$ cat src/rtl/key_event_ctl.sv
// PS/2 scan-code sequencer: make/break/extended prefix FSM, held key levels, press pulses,
// move direction and the jump-charge timer. Optional arrow keys via KEY_EVENT_ARROWS_EN.
module key_event_ctl #(
   parameter int CHARGE_W   = 6,
   parameter int CHARGE_MAX = 63,
   parameter int CHARGE_DIV = 100000,
   parameter int TIMEOUT    = 2000000
)(
   input  logic                clk,
   input  logic                rst,
   input  logic [7:0]          rx_byte,
   input  logic                rx_valid,
   output logic                key_space,
   output logic                key_left,
   output logic                key_right,
   output logic [2:0]          press_pulse,
   output logic [1:0]          move_dir,
   output logic                jump_valid,
   output logic [CHARGE_W-1:0] jump_charge
);
   localparam int TMO_W = $clog2(TIMEOUT + 1);
   localparam int DIV_W = (CHARGE_DIV > 1) ? $clog2(CHARGE_DIV) : 1;
   localparam logic [TMO_W-1:0]    TMO_LAST = TMO_W'(TIMEOUT - 1);
   localparam logic [DIV_W-1:0]    DIV_LAST = DIV_W'(CHARGE_DIV - 1);
   localparam logic [CHARGE_W-1:0] CHG_MAX  = CHARGE_W'(CHARGE_MAX);
   localparam logic [CHARGE_W-1:0] CHG_PRE  = CHARGE_W'(CHARGE_MAX - 1);
   // Bit order matches press_pulse: [0] left, [1] right, [2] space
   localparam logic [23:0] KEY_CODES = {8'h29, 8'h23, 8'h1C};
   localparam logic [7:0]  BYTE_F0   = 8'hF0;
   localparam logic [7:0]  BYTE_E0   = 8'hE0;

   typedef enum logic [1:0] {ST_IDLE, ST_BRK, ST_EXT, ST_EXT_BRK} state_t;
   state_t r_state, w_state_next;
   logic [TMO_W-1:0] r_tmo, w_tmo_next;

   always_ff @(posedge clk or negedge rst) begin
      if (!rst) begin
         r_state <= ST_IDLE;
         r_tmo   <= '0;
      end else begin
         r_state <= w_state_next;
         r_tmo   <= w_tmo_next;
      end
   end

   always_comb begin
      w_state_next = r_state;
      w_tmo_next   = r_tmo;
      if (rx_valid) begin
         w_tmo_next = '0;
         case (r_state)
            ST_IDLE: begin
               if (rx_byte == BYTE_F0)      w_state_next = ST_BRK;
               else if (rx_byte == BYTE_E0) w_state_next = ST_EXT;
               else                         w_state_next = ST_IDLE;
            end
            ST_EXT:  w_state_next = (rx_byte == BYTE_F0) ? ST_EXT_BRK : ST_IDLE;
            default: w_state_next = ST_IDLE;
         endcase
      end else if (r_state != ST_IDLE) begin
         // An abandoned prefix returns to IDLE without touching any key
         if (r_tmo == TMO_LAST) begin
            w_state_next = ST_IDLE;
            w_tmo_next   = '0;
         end else begin
            w_tmo_next = r_tmo + 1'b1;
         end
      end
   end

   logic [2:0] w_make_ad, w_brk_ad, r_lvl_ad, w_lvl_ad_next;
   logic [1:0] w_make_ar, w_brk_ar, w_lvl_ar, w_lvl_ar_next;
   logic [2:0] w_make, w_lvl, w_lvl_next;

   generate
      for (genvar gi = 0; gi < 3; gi++) begin : g_key
         assign w_make_ad[gi] = rx_valid && (r_state == ST_IDLE) && (rx_byte == KEY_CODES[gi*8 +: 8]);
         assign w_brk_ad[gi]  = rx_valid && (r_state == ST_BRK)  && (rx_byte == KEY_CODES[gi*8 +: 8]);
      end
   endgenerate

`ifdef KEY_EVENT_ARROWS_EN
   localparam logic [15:0] ARROW_CODES = {8'h74, 8'h6B};
   logic [1:0] r_lvl_ar;

   generate
      for (genvar gi = 0; gi < 2; gi++) begin : g_arrow
         assign w_make_ar[gi] = rx_valid && (r_state == ST_EXT)     && (rx_byte == ARROW_CODES[gi*8 +: 8]);
         assign w_brk_ar[gi]  = rx_valid && (r_state == ST_EXT_BRK) && (rx_byte == ARROW_CODES[gi*8 +: 8]);
      end
   endgenerate

   assign w_lvl_ar_next = (r_lvl_ar | w_make_ar) & ~w_brk_ar;
   assign w_lvl_ar      = r_lvl_ar;

   always_ff @(posedge clk or negedge rst) begin
      if (!rst) r_lvl_ar <= '0;
      else      r_lvl_ar <= w_lvl_ar_next;
   end
`else
   assign w_make_ar     = '0;
   assign w_brk_ar      = '0;
   assign w_lvl_ar      = '0;
   assign w_lvl_ar_next = '0;
`endif

   assign w_lvl_ad_next = (r_lvl_ad | w_make_ad) & ~w_brk_ad;
   assign w_make        = w_make_ad | {1'b0, w_make_ar};
   assign w_lvl         = r_lvl_ad | {1'b0, w_lvl_ar};
   assign w_lvl_next    = w_lvl_ad_next | {1'b0, w_lvl_ar_next};

   logic [1:0]          r_dir, w_dir_next;
   logic [2:0]          r_pulse;
   logic [DIV_W-1:0]    r_div, w_div_next;
   logic [CHARGE_W-1:0] r_charge, w_charge_next, r_jump_charge, w_jump_charge_next;
   logic                r_lock, w_lock_next, r_jump_valid, w_jump_valid_next;

   always_comb begin
      w_dir_next = r_dir;
      if (w_make[0])                         w_dir_next = 2'b01;
      else if (w_make[1])                    w_dir_next = 2'b10;
      else if (r_dir == 2'b01 && !w_lvl_next[0]) w_dir_next = w_lvl_next[1] ? 2'b10 : 2'b00;
      else if (r_dir == 2'b10 && !w_lvl_next[1]) w_dir_next = w_lvl_next[0] ? 2'b01 : 2'b00;
   end

   always_comb begin
      w_div_next         = r_div;
      w_charge_next      = r_charge;
      w_lock_next        = r_lock;
      w_jump_valid_next  = 1'b0;
      w_jump_charge_next = r_jump_charge;
      if (w_brk_ad[2]) begin
         // A break after an auto-fire only re-arms; it never emits a second jump
         w_div_next    = '0;
         w_charge_next = '0;
         if (r_lock) begin
            w_lock_next = 1'b0;
         end else begin
            w_jump_valid_next  = 1'b1;
            w_jump_charge_next = r_charge;
         end
      end else if (w_lvl[2] && !r_lock) begin
         if (r_div == DIV_LAST) begin
            w_div_next = '0;
            if (r_charge == CHG_PRE) begin
               w_jump_valid_next  = 1'b1;
               w_jump_charge_next = CHG_MAX;
               w_charge_next      = '0;
               w_lock_next        = 1'b1;
            end else begin
               w_charge_next = r_charge + 1'b1;
            end
         end else begin
            w_div_next = r_div + 1'b1;
         end
      end
   end

   always_ff @(posedge clk or negedge rst) begin
      if (!rst) begin
         r_lvl_ad      <= '0;
         r_dir         <= '0;
         r_pulse       <= '0;
         r_div         <= '0;
         r_charge      <= '0;
         r_lock        <= 1'b0;
         r_jump_valid  <= 1'b0;
         r_jump_charge <= '0;
      end else begin
         r_lvl_ad      <= w_lvl_ad_next;
         r_dir         <= w_dir_next;
         r_pulse       <= w_make & ~w_lvl;
         r_div         <= w_div_next;
         r_charge      <= w_charge_next;
         r_lock        <= w_lock_next;
         r_jump_valid  <= w_jump_valid_next;
         r_jump_charge <= w_jump_charge_next;
      end
   end

   assign key_left    = w_lvl[0];
   assign key_right   = w_lvl[1];
   assign key_space   = w_lvl[2];
   assign press_pulse = r_pulse;
   assign move_dir    = r_dir;
   assign jump_valid  = r_jump_valid;
   assign jump_charge = r_jump_charge;
endmodule

$ cat config.mk
export PLATFORM = ihp-sg13g2
export DESIGN_NAME = key_event_ctl
export DESIGN_NICKNAME = d
export VERILOG_FILES = /design/src/rtl/key_event_ctl.sv
export SDC_FILE = /design/constraint.sdc
export NUM_CORES = 1
export LEC_CHECK = 0
export BUFFER_PORTS_ARGS = -buffer_cell sg13g2_buf_4
export CAP_MARGIN = 0
export CORE_MARGIN = 30
export CORE_UTILIZATION = 54
export DETAILED_ROUTE_END_ITERATION = 6
export GPL_TIMING_DRIVEN = 0
export PLACE_DENSITY = 0.81
export SYNTH_ARGS = -nofsm -noshare
export SYNTH_HDL_FRONTEND = slang
export SYNTH_SLANG_ARGS = --single-unit
$ cat constraint.sdc
create_clock -name clk -period 1.1 [get_ports clk]
set_input_delay 0.165 -clock clk [delete_from_list [all_inputs] [get_ports clk]]
set_output_delay 0.165 -clock clk [all_outputs]
set_load 0.005 [all_outputs]
==> results of run 1 <==
[cells in the final DEF (no fill, tap or decap), types with 21 or more instances in the layout]
master,netlist,routed
nand2_1,25,21
buf_8,1,25
dfrbpq_1,62,40
buf_4,2,28
buf_1,7,69
buf_2,4,21
nand3_1,23,23
nor2_1,47,38
nand4_1,24,24
dfrbpq_2,0,22
[critical path, delay by kind of cell (launching register included)]
| family | cells | cell delay (ns) |
|---|---|---|
| AOI/OAI and AO/OA | 1 | 0.07 |
| buffers and inverters | 3 | 0.37 |
| DFF | 1 | 0.19 |
| and+or+nand+nor | 4 | 0.51 |
[power groups by stage]
stage               Sequential (mW)  Clock, mW  Combinational (mW)
finish                         2.99       1.91               0.152
floorplan                      3.01          0              0.0499
global route                   2.99       2.02               0.165
global placement               3.01          0               0.124
CTS                            2.99       1.92               0.145
detailed placement             3.01          0               0.140
[cell families (layout without fill, tap and decap cells)]
| kind of cell | count (synthesis) | in the layout | synth area share (%) |
|---|---|---|---|
| DFF | 62 | 62 | 51.2 |
| buffers and inverters | 30 | 161 | 3.83 |
| xor gates and xnor gates | 29 | 29 | 7.10 |
| and+or+nand+nor | 187 | 187 | 30.1 |
| AOI/OAI and AO/OA | 39 | 39 | 6.24 |
| muxes | 5 | 5 | 1.53 |
[area by class of cell]
type,count,share of cell area [%]
multi-input combinational,260,36.5
clock buffer,30,6.35
inverter,16,1.16
timing repair buffer,102,14.1
clock inverter,2,0.142
buffer,11,1.56
sequential,62,40.2
[per-layer routing]
| layer | vias to the layer above | GRT usage [%] | share of wire, % |
|---|---|---|---|
| Metal1 | 1533 | - | - |
| Metal2 | 1451 | 15.8 | 50 |
| Metal3 | 167 | 8.69 | 42 |
| Metal4 | 3 | 0.0504 | 7.9 |
| Metal5 | - | 0 | 0.16 |
[metrics by stage]
stage / cell area [um2] / instances
2_1_floorplan: 5940 / 352
3_3_place_gp: 6290 / 376
3_5_place_dp: 6440 / 397
4_1_cts: 7350 / 465
5_1_grt: 7660 / 483
6_report: 7660 / 483
[final timing paths]
check                                start  slack [ns]  cells after the start              to
max in group asynchronous              rst        0.45                      4  press_pulse[0]
worst min register to register      r_lock        0.29                      1      jump_valid
min in group asynchronous              rst        0.19                      2        r_div[7]
worst max register to register    r_div[2]       -0.14                      8     r_charge[0]
worst max-delay path              r_div[2]       -0.14                      8     r_charge[0]
worst min-delay path            rx_byte[4]        0.05                      2      r_state[0]
[Yosys cell counts, types with 4 or more instances]
| cell type | number | share of area (%) |
|---|---|---|
| buf_2 | 4 | 0.61 |
| nor2_1 | 47 | 5.8 |
| dfrbpq_1 | 62 | 51 |
| nand3b_1 | 4 | 0.86 |
| nand2b_1 | 5 | 0.77 |
| a21oi_1 | 20 | 3.1 |
| xor2_1 | 20 | 4.9 |
| nand2_1 | 25 | 3.1 |
| nand4_1 | 24 | 4.4 |
| or2_1 | 4 | 0.61 |
| and4_1 | 8 | 2.0 |
| mux2_1 | 5 | 1.5 |
| a22oi_1 | 5 | 0.92 |
| and2_1 | 9 | 1.4 |
| nand3_1 | 23 | 3.5 |
| nor3_1 | 9 | 1.4 |
| nor4_1 | 6 | 1.1 |
| xnor2_1 | 9 | 2.2 |
| inv_1 | 16 | 1.5 |
| and3_1 | 11 | 2.4 |
| buf_1 | 7 | 0.86 |
| o21ai_1 | 12 | 1.8 |
[state kept, by name, summed over array words and instances (netlist names), 2 cells and up]
signal / flops
jump_charge: 6
r_lvl_ad: 3
r_charge: 6
r_tmo: 21
move_dir: 2
press_pulse: 3
r_div: 17
r_state: 2
[repair_timing]
action,4_1_cts,5_1_grt
setup buffers,39,22
cloned,0,0
gates resized for setup,49,35
setup endpoints to repair,51,51
pin swaps,41,34
==> flow_metrics.env, run 1 <==
export IMPL_synthFlopType="dfrbpq_1"
export IMPL_hold_class="input port to register"
export IMPL_cts_hold_buf=0
export IMPL_fin_tns_setup_ns=-2.38
export IMPL_setup_ws_ns=-0.144
export IMPL_fmax_mhz=804
export IMPL_period_minus_slack_ns=1.24
export IMPL_fill_cells=413
export IMPL_wl_metal3_um=5200
export IMPL_cp_data_arrival_time_ns=1.45
export IMPL_period_share_pct=113
export IMPL_synthCells=352
export IMPL_grt_max_degree=17
export IMPL_rsz0062_at_grt="true"
export IMPL_fp_row_count=27
export IMPL_p_int_mw=4.26
export IMPL_avgRoutedWirePerCell_um=25.6
export IMPL_ir_drop_mv=8.99
export IMPL_finalMaxSlewViolations=0
export IMPL_p_total_mw=5.05
export IMPL_post_route_util_pct=72.1
export IMPL_cts_tree="done"
export IMPL_p_leak_nw=254
export IMPL_io_pins=26
export IMPL_p_seq_share_pct=59.2
export IMPL_wl_metal2_um=6190
export IMPL_crit_path_end_kind="register"
export IMPL_grt_use_total_pct=5.93
export IMPL_setup_viol=28
export IMPL_die_height_um=165
export IMPL_post_route_drc_count=0
export IMPL_critPathRequiredTime_ns=1.30
export IMPL_ant_nets=0
export IMPL_dr_pass1_iters=4
export IMPL_coreArea_um2=10600
export IMPL_ys_ff_latch=62
export IMPL_multi_input_area_um2=2800
export IMPL_cpMostUsedCell="buf_2"
export IMPL_violations="fanout limit, setup timing"
export IMPL_clockBufferDepth=2
export IMPL_yosys_warnings=1
export IMPL_drive_above_1_share_pct=26.7
export IMPL_max_cap_viol_count=0
export IMPL_cts_buffers=17
export IMPL_hold_viol=0
export IMPL_slew_headroom_pct=90.4
export IMPL_start_kind="register"
export IMPL_cpPeakStageDelay_ns=0.19
export IMPL_clkTransAtPathRegs_ns=0.03
export IMPL_crit_type="register to register"
export IMPL_metal4_length_um=974
export IMPL_place_gp_congestion=0.506
export IMPL_portBuffers=24
export IMPL_tightest_slew_ns=0.241
export IMPL_grt_overflow=0
export IMPL_synth_fp_nets=363
export IMPL_nWellTaps=0
export IMPL_pre_cts_slack_ns=-0.293
export IMPL_timing_hold_ws_ns=0.0520
export IMPL_root_buffer="buf_4"
export IMPL_pwr_share_comb_pct=3.0
export IMPL_yosysUniqueCellTypes=32
export IMPL_die_w_um=165
export IMPL_seqCellArea_um2=3080
export IMPL_drtIter0Drc=226
export IMPL_wl_um=12400
export IMPL_die_area_um2=27100
export IMPL_worstPathMaxFanout=5
export IMPL_status="finished with violations"
export IMPL_syn_area_per_cell_um2=16.8
export IMPL_antenna_found_initial=0
export IMPL_grt_pass1_vias=2904
export IMPL_switching_power_uw=787
export IMPL_h_tree_depth=4
export IMPL_worst_clock_skew_ns=0.00554
export IMPL_seq_area_frac_synth_pct=51.2
export IMPL_crit_path_cell_trace="and3_1 -> nand4_1 -> buf_2 -> nor4_2 -> buf_2 -> buf_1 -> nand2_2 -> a21oi_2"
export IMPL_num_nets_final=481
export IMPL_clk_latency_ns=0.33
export IMPL_area_growth_pct=29.2
export IMPL_drv_fanout=1
export IMPL_viasPerCell=6.53
export IMPL_sw_frac_of_total_pct=15.6
export IMPL_start_util_pct=55.8
export IMPL_post_dp_hpwl_um=7610
export IMPL_clockPowerShare_pct=37.8
export IMPL_cts_sinks=62
export IMPL_num_antenna_cells=0
export IMPL_powerDensity_nw_per_um2=659
export IMPL_vias=3154
export IMPL_cp_slowest_cell="dfrbpq_2"
export IMPL_grt_pass1_wl_um=18300
export IMPL_synth_area_um2=5930
No activity file was read; power rests on OpenSTA's default activity.
==> run 2, diff against run 1 <==
--- a/config.mk
+++ b/config.mk
@@ -9,9 +9,11 @@
 export CAP_MARGIN = 0
 export CORE_MARGIN = 30
 export CORE_UTILIZATION = 54
+export CTS_CLUSTER_DIAMETER = 100
 export DETAILED_ROUTE_END_ITERATION = 6
 export GPL_TIMING_DRIVEN = 0
-export PLACE_DENSITY = 0.81
+export HOLD_SLACK_MARGIN = 0.05
+export PLACE_DENSITY = 0.78
 export SYNTH_ARGS = -nofsm -noshare
 export SYNTH_HDL_FRONTEND = slang
 export SYNTH_SLANG_ARGS = --single-unit
==> run 2 against run 1 <==
Against the previous run:
- the flow still finishes with violations (fanout limit, setup timing)
- power down 0.11%
- critical path type unchanged
- clock skew down 0.0015 ns
- count of clock-buffer cells in the layout unchanged
- sequential power about the same
- final cell count up 2.1%
- critical endpoint is now r_tmo[10]
- largest power group unchanged
- global-route usage up 0.13 points
==> flow_metrics.env, run 2 (synthesis results as in run 1) <==
export IMPL_crit_path_end_kind="register"
export IMPL_setup_viol=31
export IMPL_crit_path_cell_trace="nand4_1 -> buf_1 -> nor3_2 -> buf_2 -> buf_8 -> buf_1 -> buf_1 -> inv_1 -> a21oi_2 -> nor3_2"
export IMPL_nWellTaps=0
export IMPL_num_nets_final=491
export IMPL_crit_type="register to register"
export IMPL_die_w_um=165
export IMPL_hold_class="input port to register"
export IMPL_grt_pass1_wl_um=18800
export IMPL_wl_um=12600
export IMPL_grt_use_total_pct=6.06
export IMPL_powerDensity_nw_per_um2=648
export IMPL_placed_area_um2=6430
export IMPL_dr_pass1_iters=5
export IMPL_timing_hold_ws_ns=0.111
export IMPL_io_pins=26
export IMPL_hold_viol=0
export IMPL_place_gp_congestion=0.503
export IMPL_viasPerCell=6.60
export IMPL_antenna_found_initial=0
export IMPL_coreArea_um2=10600
export IMPL_die_area_um2=27100
export IMPL_final_cell_mix="buf_1, nor2_1, dfrbpq_1"
export IMPL_dp_cells=396
export IMPL_p_leak_nw=245
export IMPL_violations="fanout limit, setup timing"
export IMPL_critPathRequiredTime_ns=1.31
export IMPL_period_share_pct=112
export IMPL_slew_headroom_pct=90.3
export IMPL_start_kind="register"
export IMPL_cts_buffers=17
export IMPL_cts_tree="done"
export IMPL_p_total_mw=5.04
export IMPL_mostFrequentLayoutCell="buf_1"
export IMPL_drtIter0Drc=262
export IMPL_avgRoutedWirePerCell_um=25.6
export IMPL_cpPeakStageDelay_ns=0.19
export IMPL_finalMaxSlewViolations=0
export IMPL_largest_register_ffs=21
export IMPL_grt_overflow=0
export IMPL_fill_cells=419
export IMPL_fmax_mhz=814
export IMPL_instances_no_fill=493
export IMPL_stdcell_area_um2=7780
export IMPL_worst_clock_skew_ns=0.00403
export IMPL_grt_pass1_vias=3008
export IMPL_root_buffer="buf_4"
export IMPL_vias=3256
export IMPL_setup_ws_ns=-0.129
export IMPL_die_height_um=165
export IMPL_seqCellArea_um2=3070
export IMPL_h_tree_depth=4
export IMPL_num_antenna_cells=0
export IMPL_cp_slowest_cell="dfrbpq_2"
export IMPL_tightest_slew_ns=0.244
export IMPL_max_cap_viol_count=0
export IMPL_period_minus_slack_ns=1.23
export IMPL_post_route_util_pct=73.2
export IMPL_start_util_pct=55.8
export IMPL_drv_fanout=1
export IMPL_worstPathMaxFanout=7
export IMPL_clockBufferDepth=2
export IMPL_status="finished with violations"
export IMPL_ir_drop_mv=8.14
export IMPL_top_regs="r_tmo (21), r_div (17)"
export IMPL_post_dp_hpwl_um=7600
export IMPL_grt_max_degree=17
export IMPL_cp_data_arrival_time_ns=1.43
export IMPL_post_route_drc_count=0
export IMPL_fin_tns_setup_ns=-1.98
export IMPL_pre_cts_slack_ns=-0.304
export IMPL_ant_nets=0
export IMPL_clkTransAtPathRegs_ns=0.03
export IMPL_clk_latency_ns=0.33
export IMPL_top_register="r_tmo"
export IMPL_fp_row_count=27
export IMPL_rsz0062_at_grt="true"
export IMPL_drive_above_1_share_pct=25.2
export IMPL_cts_sinks=62
export IMPL_cpMostUsedCell="buf_1"
export IMPL_area_growth_pct=31.3
export IMPL_multi_input_area_um2=2790
export IMPL_portBuffers=24
[run 2: cell count changes in the layout (fill, tap and decap cells not counted), sizes merged]
| cell | change |
|---|---|
| buf | +7 |
| dlygate4sd3 | +3 |
[run 2: report_power, final]
part           switching [mW]  total [mW]  internal, mW
sequential             0.0204        2.99          2.97
combinational          0.0916       0.157        0.0649
clock                   0.665        1.90          1.23
total                   0.777        5.04          4.26
[run 2: worst max-delay path: cells and delay by family, from the launching register on]
kind / cells / cell delay (ns)
flops: 1 / 0.19
buf+inv: 6 / 0.53
compound gates: 1 / 0.07
simple gates: 3 / 0.31
[run 2: cell type report]
type / count / area share, %
timing repair buffer: 112 / 15.7
inverter: 16 / 1.14
buffer: 11 / 1.47
clock buffer: 30 / 6.25
multi-input combinational: 260 / 35.8
sequential: 62 / 39.5
clock inverter: 2 / 0.140
[run 2: metal layers]
layer	track usage (%)	vias up	part of all wire [%]	routed length [um]
Metal1	-	1548	-	-
Metal2	16.0	1539	53	6650
Metal3	8.93	169	41	5200
Metal4	0.101	0	6.1	773
Metal5	0	-	0	0
[run 2: worst paths after layout]
| path | from | slack, ns | cells after the start | to |
|---|---|---|---|---|
| worst max register to register | r_tmo[2] | -0.13 | 10 | r_tmo[10] |
| worst min-delay path | rx_byte[1] | 0.11 | 4 | press_pulse[2] |
| worst max-delay path | r_tmo[2] | -0.13 | 10 | r_tmo[10] |
| worst min register to register | r_lock | 0.30 | 1 | jump_valid |
| min in group asynchronous | rst | 0.36 | 3 | r_div[7] |
| max in group asynchronous | rst | 0.12 | 5 | r_tmo[11] |
[run 2: repair_timing]
action / in CTS / in global routing
hold buffers: 4 / 0
endpoints found under the setup margin: 51 / 53
gates resized for setup: 58 / 24
pin swaps: 45 / 27
endpoints found under the hold margin: 3 / 0
setup buffers: 45 / 26
==> run 3, diff against run 2 <==
--- a/config.mk
+++ b/config.mk
@@ -7,7 +7,7 @@
 export LEC_CHECK = 0
 export BUFFER_PORTS_ARGS = -buffer_cell sg13g2_buf_4
 export CAP_MARGIN = 0
-export CORE_MARGIN = 30
+export CORE_MARGIN = 22
 export CORE_UTILIZATION = 54
 export CTS_CLUSTER_DIAMETER = 100
 export DETAILED_ROUTE_END_ITERATION = 6
==> run 3 against run 2 <==
Against the previous run:
- the run still ends with fanout limit, setup timing unresolved
- critical path type unchanged
- hold slack lost 0.028 ns
- critical path depth shrank 2
- cell area rose by 0.93%
- global-route usage rose by 1.6 points
- utilization rose by 0.34 points
- worst setup slack got worse by 0.035 ns
- register-to-register slack lost 0.04 ns
- power increased by 0.62%
==> flow_metrics.env, run 3 (synthesis results as in run 1) <==
export IMPL_status="finished with violations"
export IMPL_violations="fanout limit, setup timing"
export IMPL_die_area_um2=22100
export IMPL_wl_um=13300
export IMPL_metal4_length_um=1020
export IMPL_r2r_cells=8
export IMPL_setup_viol=40
export IMPL_grt_pass1_vias=2964
export IMPL_drive_above_1_share_pct=27.6
export IMPL_fmax_mhz=791
export IMPL_io_pins=26
export IMPL_place_gp_congestion=0.486
export IMPL_root_buffer="buf_4"
export IMPL_die_w_um=149
export IMPL_pwr_share_comb_pct=3.2
export IMPL_ant_nets=0
export IMPL_fin_tns_setup_ns=-3.51
export IMPL_wl_metal3_um=5250
export IMPL_rsz0062_at_grt="true"
export IMPL_start_util_pct=55.5
export IMPL_grt_overflow=0
export IMPL_crit_path_end_kind="register"
export IMPL_worstPathMaxFanout=3
export IMPL_start_kind="register"
export IMPL_period_minus_slack_ns=1.26
export IMPL_clkTransAtPathRegs_ns=0.03
export IMPL_nWellTaps=0
export IMPL_multi_input_area_um2=2840
export IMPL_cts_tree="done"
export IMPL_fill_cells=409
export IMPL_slew_headroom_pct=90.0
export IMPL_powerDensity_nw_per_um2=646
export IMPL_p_total_mw=5.07
export IMPL_period_share_pct=115
export IMPL_hold_class="input port to register"
export IMPL_p_int_mw=4.27
export IMPL_top_register="r_tmo"
export IMPL_coreArea_um2=10700
export IMPL_drv_fanout=1
export IMPL_pre_cts_slack_ns=-0.317
export IMPL_grt_pass1_wl_um=19000
export IMPL_cts_buffers=17
export IMPL_fp_row_count=27
export IMPL_finalMaxSlewViolations=0
export IMPL_grt_use_total_pct=7.63
export IMPL_post_dp_hpwl_um=7590
export IMPL_setup_ws_ns=-0.164
export IMPL_post_route_util_pct=73.6
export IMPL_clk_latency_ns=0.33
export IMPL_num_nets_final=488
export IMPL_final_cell_mix="buf_1, dfrbpq_1, nor2_1"
export IMPL_drtIter0Drc=360
export IMPL_seqCellArea_um2=3070
export IMPL_num_antenna_cells=0
export IMPL_area_growth_pct=32.5
export IMPL_viasPerCell=6.79
export IMPL_switching_power_uw=807
export IMPL_cts_sinks=62
export IMPL_cpMostUsedCell="nand4_1"
export IMPL_cp_slowest_cell="dfrbpq_2"
export IMPL_dr_pass1_iters=5
export IMPL_wl_metal2_um=6950
export IMPL_avgRoutedWirePerCell_um=27.1
export IMPL_crit_path_cell_trace="nand4_1 -> buf_2 -> nor3_2 -> buf_2 -> nand4_1 -> buf_1 -> nand4_1 -> nand3_1"
export IMPL_vias=3326
export IMPL_cp_data_arrival_time_ns=1.45
export IMPL_tightest_slew_ns=0.250
export IMPL_grt_max_degree=17
export IMPL_p_leak_nw=248
export IMPL_p_seq_share_pct=58.9
export IMPL_largest_register_ffs=21
export IMPL_h_tree_depth=4
export IMPL_max_cap_viol_count=0
export IMPL_clockPowerShare_pct=38.0
export IMPL_post_route_drc_count=0
export IMPL_mostFrequentLayoutCell="buf_1"
export IMPL_ir_drop_mv=6.93
export IMPL_portBuffers=24
export IMPL_holdPathStages=4
export IMPL_die_height_um=149
export IMPL_antenna_found_initial=0
export IMPL_hold_viol=0
export IMPL_cpPeakStageDelay_ns=0.19
export IMPL_top_regs="r_tmo (21), r_div (17)"
export IMPL_crit_type="register to register"
export IMPL_critPathRequiredTime_ns=1.29
export IMPL_sw_frac_of_total_pct=15.9
export IMPL_worst_clock_skew_ns=0.00940
export IMPL_clockBufferDepth=2
run 3: cell types whose count changed in the layout (fill, tap and decap cells not counted), moves of 2 or more:
cell,previous run,this run
buf_1,78,69
a21oi_1,15,11
a21oi_2,5,9
buf_2,17,20
buf_4,27,29
nor2_1,44,42
nor2_2,3,5
run 3: power by group through the flow:
stage,Sequential [mW],Combinational [mW],Clock [mW]
6_report,2.98,0.162,1.93
5_1_grt,2.99,0.176,2.04
4_1_cts,2.98,0.152,1.94
3_5_place_dp,3.01,0.140,0
3_3_place_gp,3.01,0.126,0
2_1_floorplan,3.01,0.0499,0
run 3: timing repair:
| item | 4_1_cts | 5_1_grt |
|---|---|---|
| endpoints found under the hold margin | 3 | 0 |
| endpoints found under the setup margin | 51 | 54 |
| setup buffers | 49 | 23 |
| hold buffers | 4 | 0 |
| pin swaps | 42 | 40 |
| resized for setup | 47 | 49 |
run 3: layout make-up:
cell class,count,share of cell area [%]
Sequential cell,62,39.1
Clock buffer,30,6.19
Buffer,11,1.71
Timing Repair Buffer,109,15.7
Inverter,16,1.11
Clock inverter,2,0.139
Multi-Input combinational cell,260,36.1
run 3: path summary, 6_finish.rpt:
path | startpoint | endpoint | slack [ns]
max | r_tmo[3] | r_tmo[20] | -0.16
min | rx_byte[7] | press_pulse[1] | 0.08
max reg2reg | r_tmo[3] | r_tmo[20] | -0.16
min reg2reg | r_lvl_ad[1] | press_pulse[1] | 0.30
max in group asynchronous | rst | jump_charge[2] | 0.43
min in group asynchronous | rst | r_tmo[9] | 0.16
run 3: through the flow:
stage	cells	hold slack, ns	cell area [um2]
final	490	0.0823	7860
after global placement	376	0.277	6290
after CTS	477	0.0886	7490
after detailed placement	396	0.277	6430
after global routing	490	0.0642	7860
after floorplan	352	0.250	5940
run 3: per-layer routing:
metal	vias up	part of all wire [%]	global-route usage, %
Metal1	1557	-	-
Metal2	1560	52	21.1
Metal3	200	40	10.6
Metal4	9	7.7	0.127
Metal5	-	0.34	0
run 3: critical path, delay by kind of cell, from the launching register on:
family,cells,cell delay [ns]
simple gates,5,0.58
buf+inv,3,0.35
flops,1,0.19
